[config.mk]
export PLATFORM = ihp-sg13g2
export DESIGN_NAME = instr_fetch_queue_flat
export DESIGN_NICKNAME = d
export VERILOG_FILES = /design/src/rtl/instr_fetch_queue_if.sv /design/src/rtl/instr_fetch_queue.sv /design/src/flat_wrapper.sv
export SDC_FILE = /design/constraint.sdc
export NUM_CORES = 1
export LEC_CHECK = 0
export ABC_AREA = 1
export BUFFER_PORTS_ARGS = -buffer_cell sg13g2_buf_4
export CORE_MARGIN = 20
export CORE_UTILIZATION = 58
export DETAILED_ROUTE_END_ITERATION = 16
export PLACE_DENSITY = 0.9
export SLEW_MARGIN = 5
export SYNTH_ARGS = -nofsm -noshare
export SYNTH_HDL_FRONTEND = slang
export SYNTH_SLANG_ARGS = --single-unit
[constraint.sdc]
create_clock -name clk -period 2.65 [get_ports clk]
set_input_delay 0.53 -clock clk [delete_from_list [all_inputs] [get_ports clk]]
set_output_delay 0.53 -clock clk [all_outputs]
set_load 0.01 [all_outputs]
[src/rtl/instr_fetch_queue_if.sv]
// Fetch-queue bus: instruction-memory read port, FIFO head to dispatch, and redirect input.
// The master modport is the fetch queue side; slave is the memory/dispatch side.
interface instr_fetch_queue_if;
  logic        imem_req;
  logic [31:0] imem_addr;
  logic [31:0] imem_rdata;
  logic        imem_rvalid;
  logic [31:0] ifq_icode;
  logic [31:0] ifq_pc;
  logic        ifq_empty;
  logic        dispatch_rd;
  logic [31:0] jump_branch_add;
  logic        jump_branch_valid;

  modport master (
    output imem_req, imem_addr, ifq_icode, ifq_pc, ifq_empty,
    input  imem_rdata, imem_rvalid, dispatch_rd, jump_branch_add, jump_branch_valid
  );

  modport slave (
    input  imem_req, imem_addr, ifq_icode, ifq_pc, ifq_empty,
    output imem_rdata, imem_rvalid, dispatch_rd, jump_branch_add, jump_branch_valid
  );
endinterface

[src/rtl/instr_fetch_queue.sv]
// Instruction fetch queue: owns the fetch PC, issues sequential word reads and buffers
// {icode, pc} pairs for dispatch. Define IFQ_PERF_CNT_EN to add fetch/flush counters.
module instr_fetch_queue #(
  parameter int unsigned DEPTH    = 4,
  parameter logic [31:0] RESET_PC = 32'h0040_0000
) (
  input  logic                clk,
  input  logic                rst,
  instr_fetch_queue_if.master bus
`ifdef IFQ_PERF_CNT_EN
  ,
  output logic [31:0]         perf_fetched,
  output logic [31:0]         perf_flushes
`endif
);

  localparam int unsigned PtrW = $clog2(DEPTH);
  localparam int unsigned CntW = PtrW + 1;
  localparam logic [CntW:0] DepthOcc = DEPTH[CntW:0];

  logic [31:0]     fetch_pc_q, fetch_pc_d;
  logic [31:0]     req_pc_q, req_pc_d;
  logic [CntW-1:0] count_q, count_d;
  logic [PtrW-1:0] rd_ptr_q, rd_ptr_d;
  logic [PtrW-1:0] wr_ptr_q, wr_ptr_d;
  logic            inflight_q, inflight_d;
  logic            squash_q, squash_d;

  logic [31:0]     icode_mem [DEPTH];
  logic [31:0]     pc_mem    [DEPTH];

  logic [CntW:0]   occupancy;
  logic            flush, req, push, pop, empty;

  // Target alignment drops the byte offset.
  logic unused_jb_lsbs;
  assign unused_jb_lsbs = ^bus.jump_branch_add[1:0];

  always_comb begin
    flush     = bus.jump_branch_valid;
    // Credit check counts the outstanding read but never a same-cycle pop.
    occupancy = {1'b0, count_q} + {{CntW{1'b0}}, inflight_q};
    req       = rst && (occupancy < DepthOcc) && !flush;
    push      = bus.imem_rvalid && inflight_q && !squash_q && !flush;
    pop       = bus.dispatch_rd && (count_q != '0) && !flush;

    fetch_pc_d = fetch_pc_q;
    count_d    = count_q;
    rd_ptr_d   = rd_ptr_q;
    wr_ptr_d   = wr_ptr_q;
    inflight_d = req;
    squash_d   = 1'b0;
    req_pc_d   = req ? fetch_pc_q : req_pc_q;

    if (flush) begin
      fetch_pc_d = {bus.jump_branch_add[31:2], 2'b00};
      count_d    = '0;
      rd_ptr_d   = '0;
      wr_ptr_d   = '0;
      squash_d   = inflight_q;
    end else begin
      if (req)  fetch_pc_d = fetch_pc_q + 32'd4;
      if (push) wr_ptr_d   = wr_ptr_q + PtrW'(1);
      if (pop)  rd_ptr_d   = rd_ptr_q + PtrW'(1);
      case ({push, pop})
        2'b10:   count_d = count_q + CntW'(1);
        2'b01:   count_d = count_q - CntW'(1);
        default: count_d = count_q;
      endcase
    end
  end

  always_ff @(posedge clk or negedge rst) begin
    if (!rst) begin
      fetch_pc_q <= RESET_PC;
      req_pc_q   <= '0;
      count_q    <= '0;
      rd_ptr_q   <= '0;
      wr_ptr_q   <= '0;
      inflight_q <= 1'b0;
      squash_q   <= 1'b0;
    end else begin
      fetch_pc_q <= fetch_pc_d;
      req_pc_q   <= req_pc_d;
      count_q    <= count_d;
      rd_ptr_q   <= rd_ptr_d;
      wr_ptr_q   <= wr_ptr_d;
      inflight_q <= inflight_d;
      squash_q   <= squash_d;
    end
  end

  // Storage needs no reset; entries are only visible while counted.
  always_ff @(posedge clk) begin
    if (push) begin
      icode_mem[wr_ptr_q] <= bus.imem_rdata;
      pc_mem[wr_ptr_q]    <= req_pc_q;
    end
  end

  assign empty         = (count_q == '0);
  assign bus.imem_req  = req;
  assign bus.imem_addr = fetch_pc_q;
  assign bus.ifq_empty = empty;
  assign bus.ifq_icode = empty ? 32'h0 : icode_mem[rd_ptr_q];
  assign bus.ifq_pc    = empty ? 32'h0 : pc_mem[rd_ptr_q];

`ifdef IFQ_PERF_CNT_EN
  always_ff @(posedge clk or negedge rst) begin
    if (!rst) begin
      perf_fetched <= '0;
      perf_flushes <= '0;
    end else begin
      perf_fetched <= perf_fetched + {31'd0, push};
      perf_flushes <= perf_flushes + {31'd0, flush};
    end
  end
`endif

endmodule

[src/flat_wrapper.sv]
// flat-port wrapper written by rule: the top's interface ports become plain ports
module instr_fetch_queue_flat 
#(
  parameter int unsigned DEPTH    = 4,
  parameter logic [31:0] RESET_PC = 32'h0040_0000
)
  (clk, rst, bus_imem_req, bus_imem_addr, bus_ifq_icode, bus_ifq_pc, bus_ifq_empty, bus_imem_rdata, bus_imem_rvalid, bus_dispatch_rd, bus_jump_branch_add, bus_jump_branch_valid);
  instr_fetch_queue_if bus_i ();
  input  logic clk;
  input  logic rst;
  output wire logic [$bits(bus_i.imem_req)-1:0] bus_imem_req;
  output wire logic [$bits(bus_i.imem_addr)-1:0] bus_imem_addr;
  output wire logic [$bits(bus_i.ifq_icode)-1:0] bus_ifq_icode;
  output wire logic [$bits(bus_i.ifq_pc)-1:0] bus_ifq_pc;
  output wire logic [$bits(bus_i.ifq_empty)-1:0] bus_ifq_empty;
  input wire logic [$bits(bus_i.imem_rdata)-1:0] bus_imem_rdata;
  input wire logic [$bits(bus_i.imem_rvalid)-1:0] bus_imem_rvalid;
  input wire logic [$bits(bus_i.dispatch_rd)-1:0] bus_dispatch_rd;
  input wire logic [$bits(bus_i.jump_branch_add)-1:0] bus_jump_branch_add;
  input wire logic [$bits(bus_i.jump_branch_valid)-1:0] bus_jump_branch_valid;
  assign bus_imem_req = bus_i.imem_req;
  assign bus_imem_addr = bus_i.imem_addr;
  assign bus_ifq_icode = bus_i.ifq_icode;
  assign bus_ifq_pc = bus_i.ifq_pc;
  assign bus_ifq_empty = bus_i.ifq_empty;
  assign bus_i.imem_rdata = bus_imem_rdata;
  assign bus_i.imem_rvalid = bus_imem_rvalid;
  assign bus_i.dispatch_rd = bus_dispatch_rd;
  assign bus_i.jump_branch_add = bus_jump_branch_add;
  assign bus_i.jump_branch_valid = bus_jump_branch_valid;
  instr_fetch_queue #(.DEPTH(DEPTH), .RESET_PC(RESET_PC)) u_core (.clk(clk), .rst(rst), .bus(bus_i));
endmodule
After elaboration in Yosys (flattened, before gate mapping)

Memory sizes are Yosys's and may differ from the RTL's.
Cells that the tools add are included.

Bits in registers: 73
Memory bits (writable): 256
Output and inout bits: 98
Memories kept: 2

$add $sub $neg: 6
Order comparisons: 1
Equal/unequal tests: 2
Multiplexer cells: 13
Reductions and logical operators: 15

Memories:

| name             | depth | bits a word | read ports | clocked after memory_dff | wr ports | line                    | text |
|---|---|---|---|---|---|---|---|
| u_core.icode_mem | 4     | 32          | 1          | 0                        | 1        | instr_fetch_queue.sv:29 | `logic [31:0] icode_mem [DEPTH];` |
| u_core.pc_mem    | 4     | 32          | 1          | 0                        | 1        | instr_fetch_queue.sv:30 | `logic [31:0] pc_mem [DEPTH];` |

Operators with widths:

| kind                                                | number |
|---|---|
| two-way mux 32 bit                                  | 4 |
| adder 32 x 3 -> 32 bit (second input constant)      | 1 |
| two-way mux 2 bit                                   | 4 |
| logical AND 1 bit                                   | 7 |
| case mux 3 bit (2 select lines)                     | 1 |
| nonzero test 2 bit                                  | 3 |
| nonzero test 3 bit                                  | 2 |
| adder 2 x 1 -> 2 bit (second input constant)        | 2 |
| adder 3 x 1 -> 4 bit                                | 1 |
| < comparator 4 x 3 -> 1 bit (second input constant) | 1 |
| adder 3 x 1 -> 3 bit (second input constant)        | 1 |
| zero test 3 bit                                     | 1 |
| two-way mux 1 bit                                   | 3 |
| two-way mux 3 bit                                   | 1 |
| subtractor 3 x 1 -> 3 bit (second input constant)   | 1 |
| == test 2 x 1 -> 1 bit (second input constant)      | 1 |
| == test 2 bit (second input constant)               | 1 |
| zero test 1 bit                                     | 2 |

Depth between registers and ports, before layout

Gate-level depths: netlist of the first run.

Depth in word-level cells: 6
Depth in mapped cells: 15

Least setup slack after synthesis of the first run

Ideal clock, no wire load.

Path type: register -> register
Start: register u_core.fetch_pc_q[2] (netlist: u_core.bus.imem_addr[2])
End: register u_core.fetch_pc_q[29] (netlist: u_core.bus.imem_addr[29])
Setup time: 0.118 ns
Data arrival time: 2.251 ns
Data required time: 2.532 ns
Path slack: 0.281 ns
Stages on the path, launching flop included: 16
Path buffers: 0
Period minus slack after synthesis: 2.369 ns
Path through: dfrbpq_1 > nand2_2 > nor3_2 > nand4_1 > nor3_2 > nand4_1 > nor3_2 > nand4_1 > nor3_2 > nand4_1 > nor3_2 > nand3_1 > nand2b_1 > nand2_1 > nand2_1 > nand2_1

Cells in the longest elaborated chain, start to end: 3

RTL lines:

| item                   | line                    | text |
|---|---|---|
| from (decl)            | instr_fetch_queue.sv:21 | `logic [31:0] fetch_pc_q, fetch_pc_d;` |
| from (signal assigned) | instr_fetch_queue.sv:83 | `fetch_pc_q <= fetch_pc_d;` |
| adder 32 x 3 -> 32 bit | instr_fetch_queue.sv:62 | `if (req) fetch_pc_d = fetch_pc_q + 32'd4;` |
| two-way mux 32 bit     | instr_fetch_queue.sv:62 |  |
| two-way mux 32 bit     | instr_fetch_queue.sv:55 | `if (flush) begin` |

Every way passes these cells. The select of a mux whose other input is x is not followed.
A chain may end at the register's enable or synchronous reset.

Worst setup path after layout of the first run

Start: register u_core.fetch_pc_q[2] (netlist: u_core.bus.imem_addr[2])
End: register u_core.fetch_pc_q[30] (netlist: u_core.bus.imem_addr[30])

Same word-level chain as after synthesis.

==> impl_metrics.json, run 1 <==
{
  "status": "finished, final reports clean",
  "ir_worst_vdd_mv": 13.19,
  "track_usage_pct": 10.96,
  "cts_made_buffers": 49,
  "rows": 56,
  "yosysMostFrequentCell": "o21ai_1",
  "clock_sinks": 317,
  "syn_inst": 1716,
  "antenna_found_initial": 0,
  "crit_arrival_ns": 2.58,
  "start_kind": "flop",
  "synth_area_um2": 26940,
  "slew_headroom_pct": 79.51,
  "drv_fanout": 0,
  "timing.final.crit_share_pct": 90.74,
  "drc": 0,
  "globalplace.congestion": 0.5649,
  "postPlaceCellArea_um2": 31680,
  "setup_violations": 0,
  "drt_iter0_markers": 838,
  "drv_slew": 0,
  "crit_path_end": "u_core.bus.imem_addr[30]",
  "worst_r2r_path_depth": 14,
  "grt_max_degree": 9,
  "die-area_um2": 65300,
  "synth.distinct_cells": 25,
  "critPathLaunch": "u_core.bus.imem_addr[2]",
  "crit_path_end_kind": "flop",
  "tritoncts": "built",
  "post_drt_wl_per_cell_um": 24.40,
  "synth_flop_cell": "dfrbpq_1",
  "io_pins": 167,
  "cts.clk_slew.worst_paths_ns": 0.03,
  "cellPowerDensity_nw_per_um2": 449.4,
  "fin_tns_setup_ns": 0,
  "viasPerCell": 5.831,
  "rsz0062_at_grt": "no",
  "dr.pass1.iters": 5,
  "tapCellCount": 0,
  "die_h_um": 255.5,
  "routed_wirelength_um": 55150,
  "io_buffer_count": 160,
  "vias": 13180,
  "stdcell_area_um2": 33740,
  "cts_root_buf": "buf_8",
  "core_area_um2": 45520,
  "cellLeakagePower_uw": 0.9771,
  "fmax_mhz": 415.9,
  "synth_top_area_cell": "dfrbpq_1",
  "clk_latency_ns": 0.31,
  "hold_viol_final": 0,
  "grt_pass1_vias": 13140,
  "h-tree-depth": 3,
  "yosysTopAreaCellShare_pct": 57.64,
  "ys_top_cells_by_area": "dfrbpq_1, o21ai_1, nand2_1",
  "fillers": 1936,
  "clockBufferDepth": 3,
  "fin_hold_ws_ns": 0.2765,
  "drive_gt1_share_pct": 9.912,
  "synth-seq-cells": 317,
  "period_minus_slack_ns": 2.405,
  "yosysWarnings": 1,
  "die_w_um": 255.5,
  "critPathRequiredTime_ns": 2.82,
  "r2r_slack_ns": 0.25,
  "maxCapViolations": 0,
  "synth.top_cells.by_count": "o21ai_1, dfrbpq_1, nand2_1",
  "synth_area_per_cell_um2": 15.70,
  "antenna_cells": 0,
  "dp_hpwl_um": 41680,
  "finalWorstSetupSlack_ns": 0.2453,
  "path_class": "flop to flop",
  "grt.overflow.total": 0,
  "grt_first_pass_wirelength_um": 86860,
  "ys_seq_area_share_pct": 57.64,
  "finalPower_uw": 15160,
  "worstPathMaxFanout": 4,
  "start_util_pct": 59.19,
  "clock_skew_ns": 0.008292,
  "syn2layout_area_growth_pct": 25.23,
  "r2r-start": "u_core.bus.imem_addr[2]",
  "worstHoldPathType": "flop to flop",
  "drtAntennaViolNets": 0,
  "reg2reg_to": "u_core.bus.imem_addr[30]",
  "tightestPinTransition_ns": 0.5139,
  "dp_slack_ns": 0.1550,
  "finalNetCount": 2330
}
worst max-delay path, stage by stage (launching register included):
cell      delay [ns]
dfrbpq_1        0.23
nand2_2         0.11
nor3_2          0.13
nand4_1         0.19
nor3_2          0.17
nand4_1         0.21
nor3_2          0.14
nand4_1         0.17
nor3_2          0.16
nand4_1         0.18
nor3_2          0.17
nand2_1         0.15
nor2b_1         0.13
nor2_1          0.06
o21ai_1         0.09
repair_timing:
action,in CTS,in global routing
hold buffers,0,0
setup endpoints to repair,0,5
setup buffers,0,1
gates resized for setup,0,0
power by group:
group          total (uW)  internal, uW  switching, uW
combinational        3220          1410           1810
sequential           8140          7790            354
clock                3800          2460           1340
total               15200         11700           3500
routing by layer:
layer   vias to the layer above  wire (um)  GRT usage (%)
Metal5                        -         21              0
Metal4                        6       2489         0.3331
Metal3                      458      23410          16.41
Metal2                     5994      29230          28.43
Metal1                     6719          -              -
kinds of logic (layout without fill, tap and decap cells):
family	count (synthesis)	after routing	synth area share (%)
AOI/OAI and AO/OA	525	525	17.86
xor gates and xnor gates	11	11	0.5926
buffers and inverters	292	586	6.781
DFF	317	317	57.64
other	2	252	0.05387
and+or+nand+nor	569	569	17.07
registers in the layout, indices dropped and copies added, names as in the netlist:
register,count
u_core.wr_ptr_q,2
u_core.squash_q,1
u_core.bus.imem_addr,30
u_core.count_q,3
u_core.pc_mem,120
u_core.rd_ptr_q,2
u_core.req_pc_q,30
u_core.icode_mem,128
u_core.inflight_q,1
metrics by stage:
stage                     util, %  instances
final                       74.13       2260
after global routing        74.13       2260
after CTS                   74.11       2259
after detailed placement    69.61       2209
after global placement      69.61       2209
after floorplan                 -       1966
area by class of cell:
cell class,instances,area [um^2],share of cell area (%)
Sequential cell,317,15530,46.02
Tie cell,252,1829,5.420
Timing Repair Buffer,368,3845,11.39
Clock buffer,50,2050,6.076
Multi-Input combinational cell,1105,9573,28.37
Inverter,168,916.3,2.715
worst min-delay path by stage:
stage / slack (ns) / to / depth (start not counted) / from
final: 0.28 / u_core.squash_q / 2 / u_core.inflight_q
after global placement: 0.26 / u_core.req_pc_q[22] / 1 / u_core.bus.imem_addr[22]
after floorplan: 0.25 / u_core.squash_q / 2 / u_core.inflight_q
after CTS: 0.28 / u_core.squash_q / 2 / u_core.inflight_q
after global routing: 0.29 / u_core.squash_q / 2 / u_core.inflight_q
after detailed placement: 0.27 / u_core.squash_q / 2 / u_core.inflight_q
cells in the final DEF (no fill, tap or decap):
master / count
buf_2: 7
nor3_1: 5
xor2_1: 1
tiehi: 248
nand4_1: 5
inv_2: 1
buf_1: 201
inv_1: 167
a21oi_1: 138
buf_4: 160
nor2b_1: 1
and3_1: 2
nor3_2: 5
nand2_1: 316
nor2_1: 24
buf_16: 40
o21ai_1: 360
a21o_1: 1
and2_1: 2
a22oi_1: 26
tielo: 4
dfrbpq_1: 317
buf_8: 10
nand2_2: 1
nand3_1: 81
xnor2_1: 10
nand2b_1: 127
Power figures use the tool's default switching activity.
==> run 2, diff against run 1 <==
--- a/config.mk
+++ b/config.mk
@@ -7,10 +7,12 @@
 export LEC_CHECK = 0
 export ABC_AREA = 1
 export BUFFER_PORTS_ARGS = -buffer_cell sg13g2_buf_4
+export CELL_PAD_IN_SITES_DETAIL_PLACEMENT = 0
+export CELL_PAD_IN_SITES_GLOBAL_PLACEMENT = 1
 export CORE_MARGIN = 20
-export CORE_UTILIZATION = 58
+export CORE_UTILIZATION = 47
 export DETAILED_ROUTE_END_ITERATION = 16
-export PLACE_DENSITY = 0.9
+export PLACE_DENSITY = 0.91
 export SLEW_MARGIN = 5
 export SYNTH_ARGS = -nofsm -noshare
 export SYNTH_HDL_FRONTEND = slang
==> run 2 against run 1 <==
  * Sequential power about the same
  * Largest cell class unchanged
  * Combinational power decreased by 2%
  * Sequential share of layout area increased by 0.052 points
  * Cell count decreased by 0.49%
  * Die area increased by 20%
  * Critical path depth increased by 1
  * Hold slack improved by 0.0070 ns
  * First-iteration DRC count decreased by 44%
  * Setup slack got worse by 0.0084 ns
  * Design area decreased by 0.11%
  * Clock power about the same
  * Maximum frequency decreased by 0.35%
==> impl_metrics.json, run 2 (synthesized netlist as in run 1, its figures left out) <==
{
  "rows": 62,
  "mostFrequentLayoutCells": "o21ai_1, dfrbpq_1, nand2_1",
  "io_pins": 167,
  "mostFrequentLayoutCell": "o21ai_1",
  "ir_worst_vdd_mv": 25.90,
  "die_w_um": 279.4,
  "period_minus_slack_ns": 2.413,
  "crit_arrival_ns": 2.59,
  "cts_hold_buf": 0,
  "grt_max_degree": 9,
  "syn2layout_area_growth_pct": 25.09,
  "cts_made_buffers": 49,
  "cellLeakagePower_uw": 1.591,
  "hold_viol_final": 0,
  "io_buffer_count": 160,
  "drtAntennaViolNets": 0,
  "grtUsagemetal3_pct": 14.72,
  "grt_use_metal4_pct": 0.1050,
  "fin_hold_ws_ns": 0.2835,
  "post_drt_wl_per_cell_um": 23.12,
  "start_util_pct": 48.10,
  "crit_path_end_kind": "flop",
  "clockBufferDepth": 3,
  "top_usage_layer": "Metal2",
  "utilization_pct": 60.16,
  "dr.pass1.iters": 5,
  "track_usage_pct": 8.681,
  "largest_register_ff_count": 128,
  "grt.overflow.total": 0,
  "antenna_cells": 0,
  "h-tree-depth": 3,
  "vias": 12410,
  "rsz0062_at_grt": "no",
  "slew_headroom_pct": 83.20,
  "setup_violations": 0,
  "drive_gt1_share_pct": 10.23,
  "start_kind": "flop",
  "drv_slew": 0,
  "instances_no_fill": 2249,
  "drv_fanout": 0,
  "worstPathMaxFanout": 4,
  "worstHoldPathType": "flop to flop",
  "status": "finished, final reports clean",
  "fin_tns_setup_ns": 0,
  "clock_skew_ns": 0.006573,
  "clock_sinks": 317,
  "cellPowerDensity_nw_per_um2": 447.5,
  "use_metal2_pct": 20.46,
  "tightestPinTransition_ns": 0.4211,
  "clk_latency_ns": 0.31,
  "top_register": "u_core.icode_mem",
  "dp_hpwl_um": 40600,
  "fmax_mhz": 414.4,
  "cts.clk_slew.worst_paths_ns": 0.03,
  "globalplace.congestion": 0.5451,
  "grt_pass1_vias": 12910,
  "path_class": "flop to flop",
  "drc": 0,
  "tritoncts": "built",
  "viasPerCell": 5.520,
  "die-area_um2": 78080,
  "maxCapViolations": 0,
  "antenna_found_initial": 0,
  "place_inst": 2196,
  "reg_top3": "u_core.icode_mem (128), u_core.pc_mem (120)",
  "critPathRequiredTime_ns": 2.83,
  "finalNetCount": 2319,
  "core_area_um2": 56020,
  "grt_first_pass_wirelength_um": 82540,
  "routed_wirelength_um": 51990,
  "timing.final.crit_share_pct": 91.06,
  "drt_iter0_markers": 469,
  "cts_root_buf": "buf_8",
  "finalPower_uw": 15080,
  "tapCellCount": 0,
  "die_h_um": 279.4
}
[run 2: cell types whose count changed in the layout (fill, tap and decap cells not counted), sizes merged]
| cell | change |
|---|---|
| buf | -11 |
[run 2: path summary, 6_finish.rpt]
check,from,to,slack (ns),cells past startpoint
max in group asynchronous,rst,u_core.req_pc_q[8],1.32,5
max reg2reg,u_core.bus.imem_addr[3],u_core.bus.imem_addr[30],0.24,15
max,u_core.bus.imem_addr[3],u_core.bus.imem_addr[30],0.24,15
min in group asynchronous,rst,u_core.bus.imem_addr[29],0.43,1
min reg2reg,u_core.icode_mem[1][7],u_core.icode_mem[1][7],0.28,2
min,u_core.icode_mem[1][7],u_core.icode_mem[1][7],0.28,2
[run 2: metrics by stage]
stage,area (um^2),setup slack (ns)
2_1_floorplan,28760,0.2814
6_report,33700,0.2369
3_5_place_dp,31630,0.2087
4_1_cts,33680,0.1894
3_3_place_gp,31630,0.2886
5_1_grt,33700,0.05920
[run 2: worst max-delay path, cell delays in order, from the launching register on]
cell and delay (ns):
dfrbpq_1 0.23, nand2_2 0.11, nor3_2 0.12, nand4_1 0.16
nor3_2 0.18, nand4_1 0.18, nor3_2 0.16, nand4_1 0.19
nor3_2 0.15, nand4_1 0.14, buf_2 0.12, nor3_2 0.14
nand2_1 0.13, nor2b_1 0.12, nor2_1 0.06, o21ai_1 0.09
[run 2: final cells by class]
class,count,area [um^2]
Fill cell,2983,22320
Timing Repair Buffer,357,3807
Sequential cell,317,15530
Tie cell,252,1829
Multi-Input combinational cell,1105,9573
Clock buffer,50,2050
Inverter,168,916.3
[run 2: what timing repair did]
item,4_1_cts,5_1_grt
setup endpoints to repair,0,4
gates resized for setup,0,0
endpoints found under the hold margin,0,0
setup buffers,0,3
[run 2: report_power, final]
part / switching (uW) / internal [uW]
clock: 1340 / 2460
sequential: 338 / 7790
combinational: 1740 / 1410
total: 3420 / 11700
[run 2: layer usage]
| metal | part of all wire, % | wire, um |
|---|---|---|
| Metal5 | 0.023 | 12 |
| Metal4 | 1.4 | 744 |
| Metal3 | 46 | 24110 |
| Metal2 | 52 | 27130 |
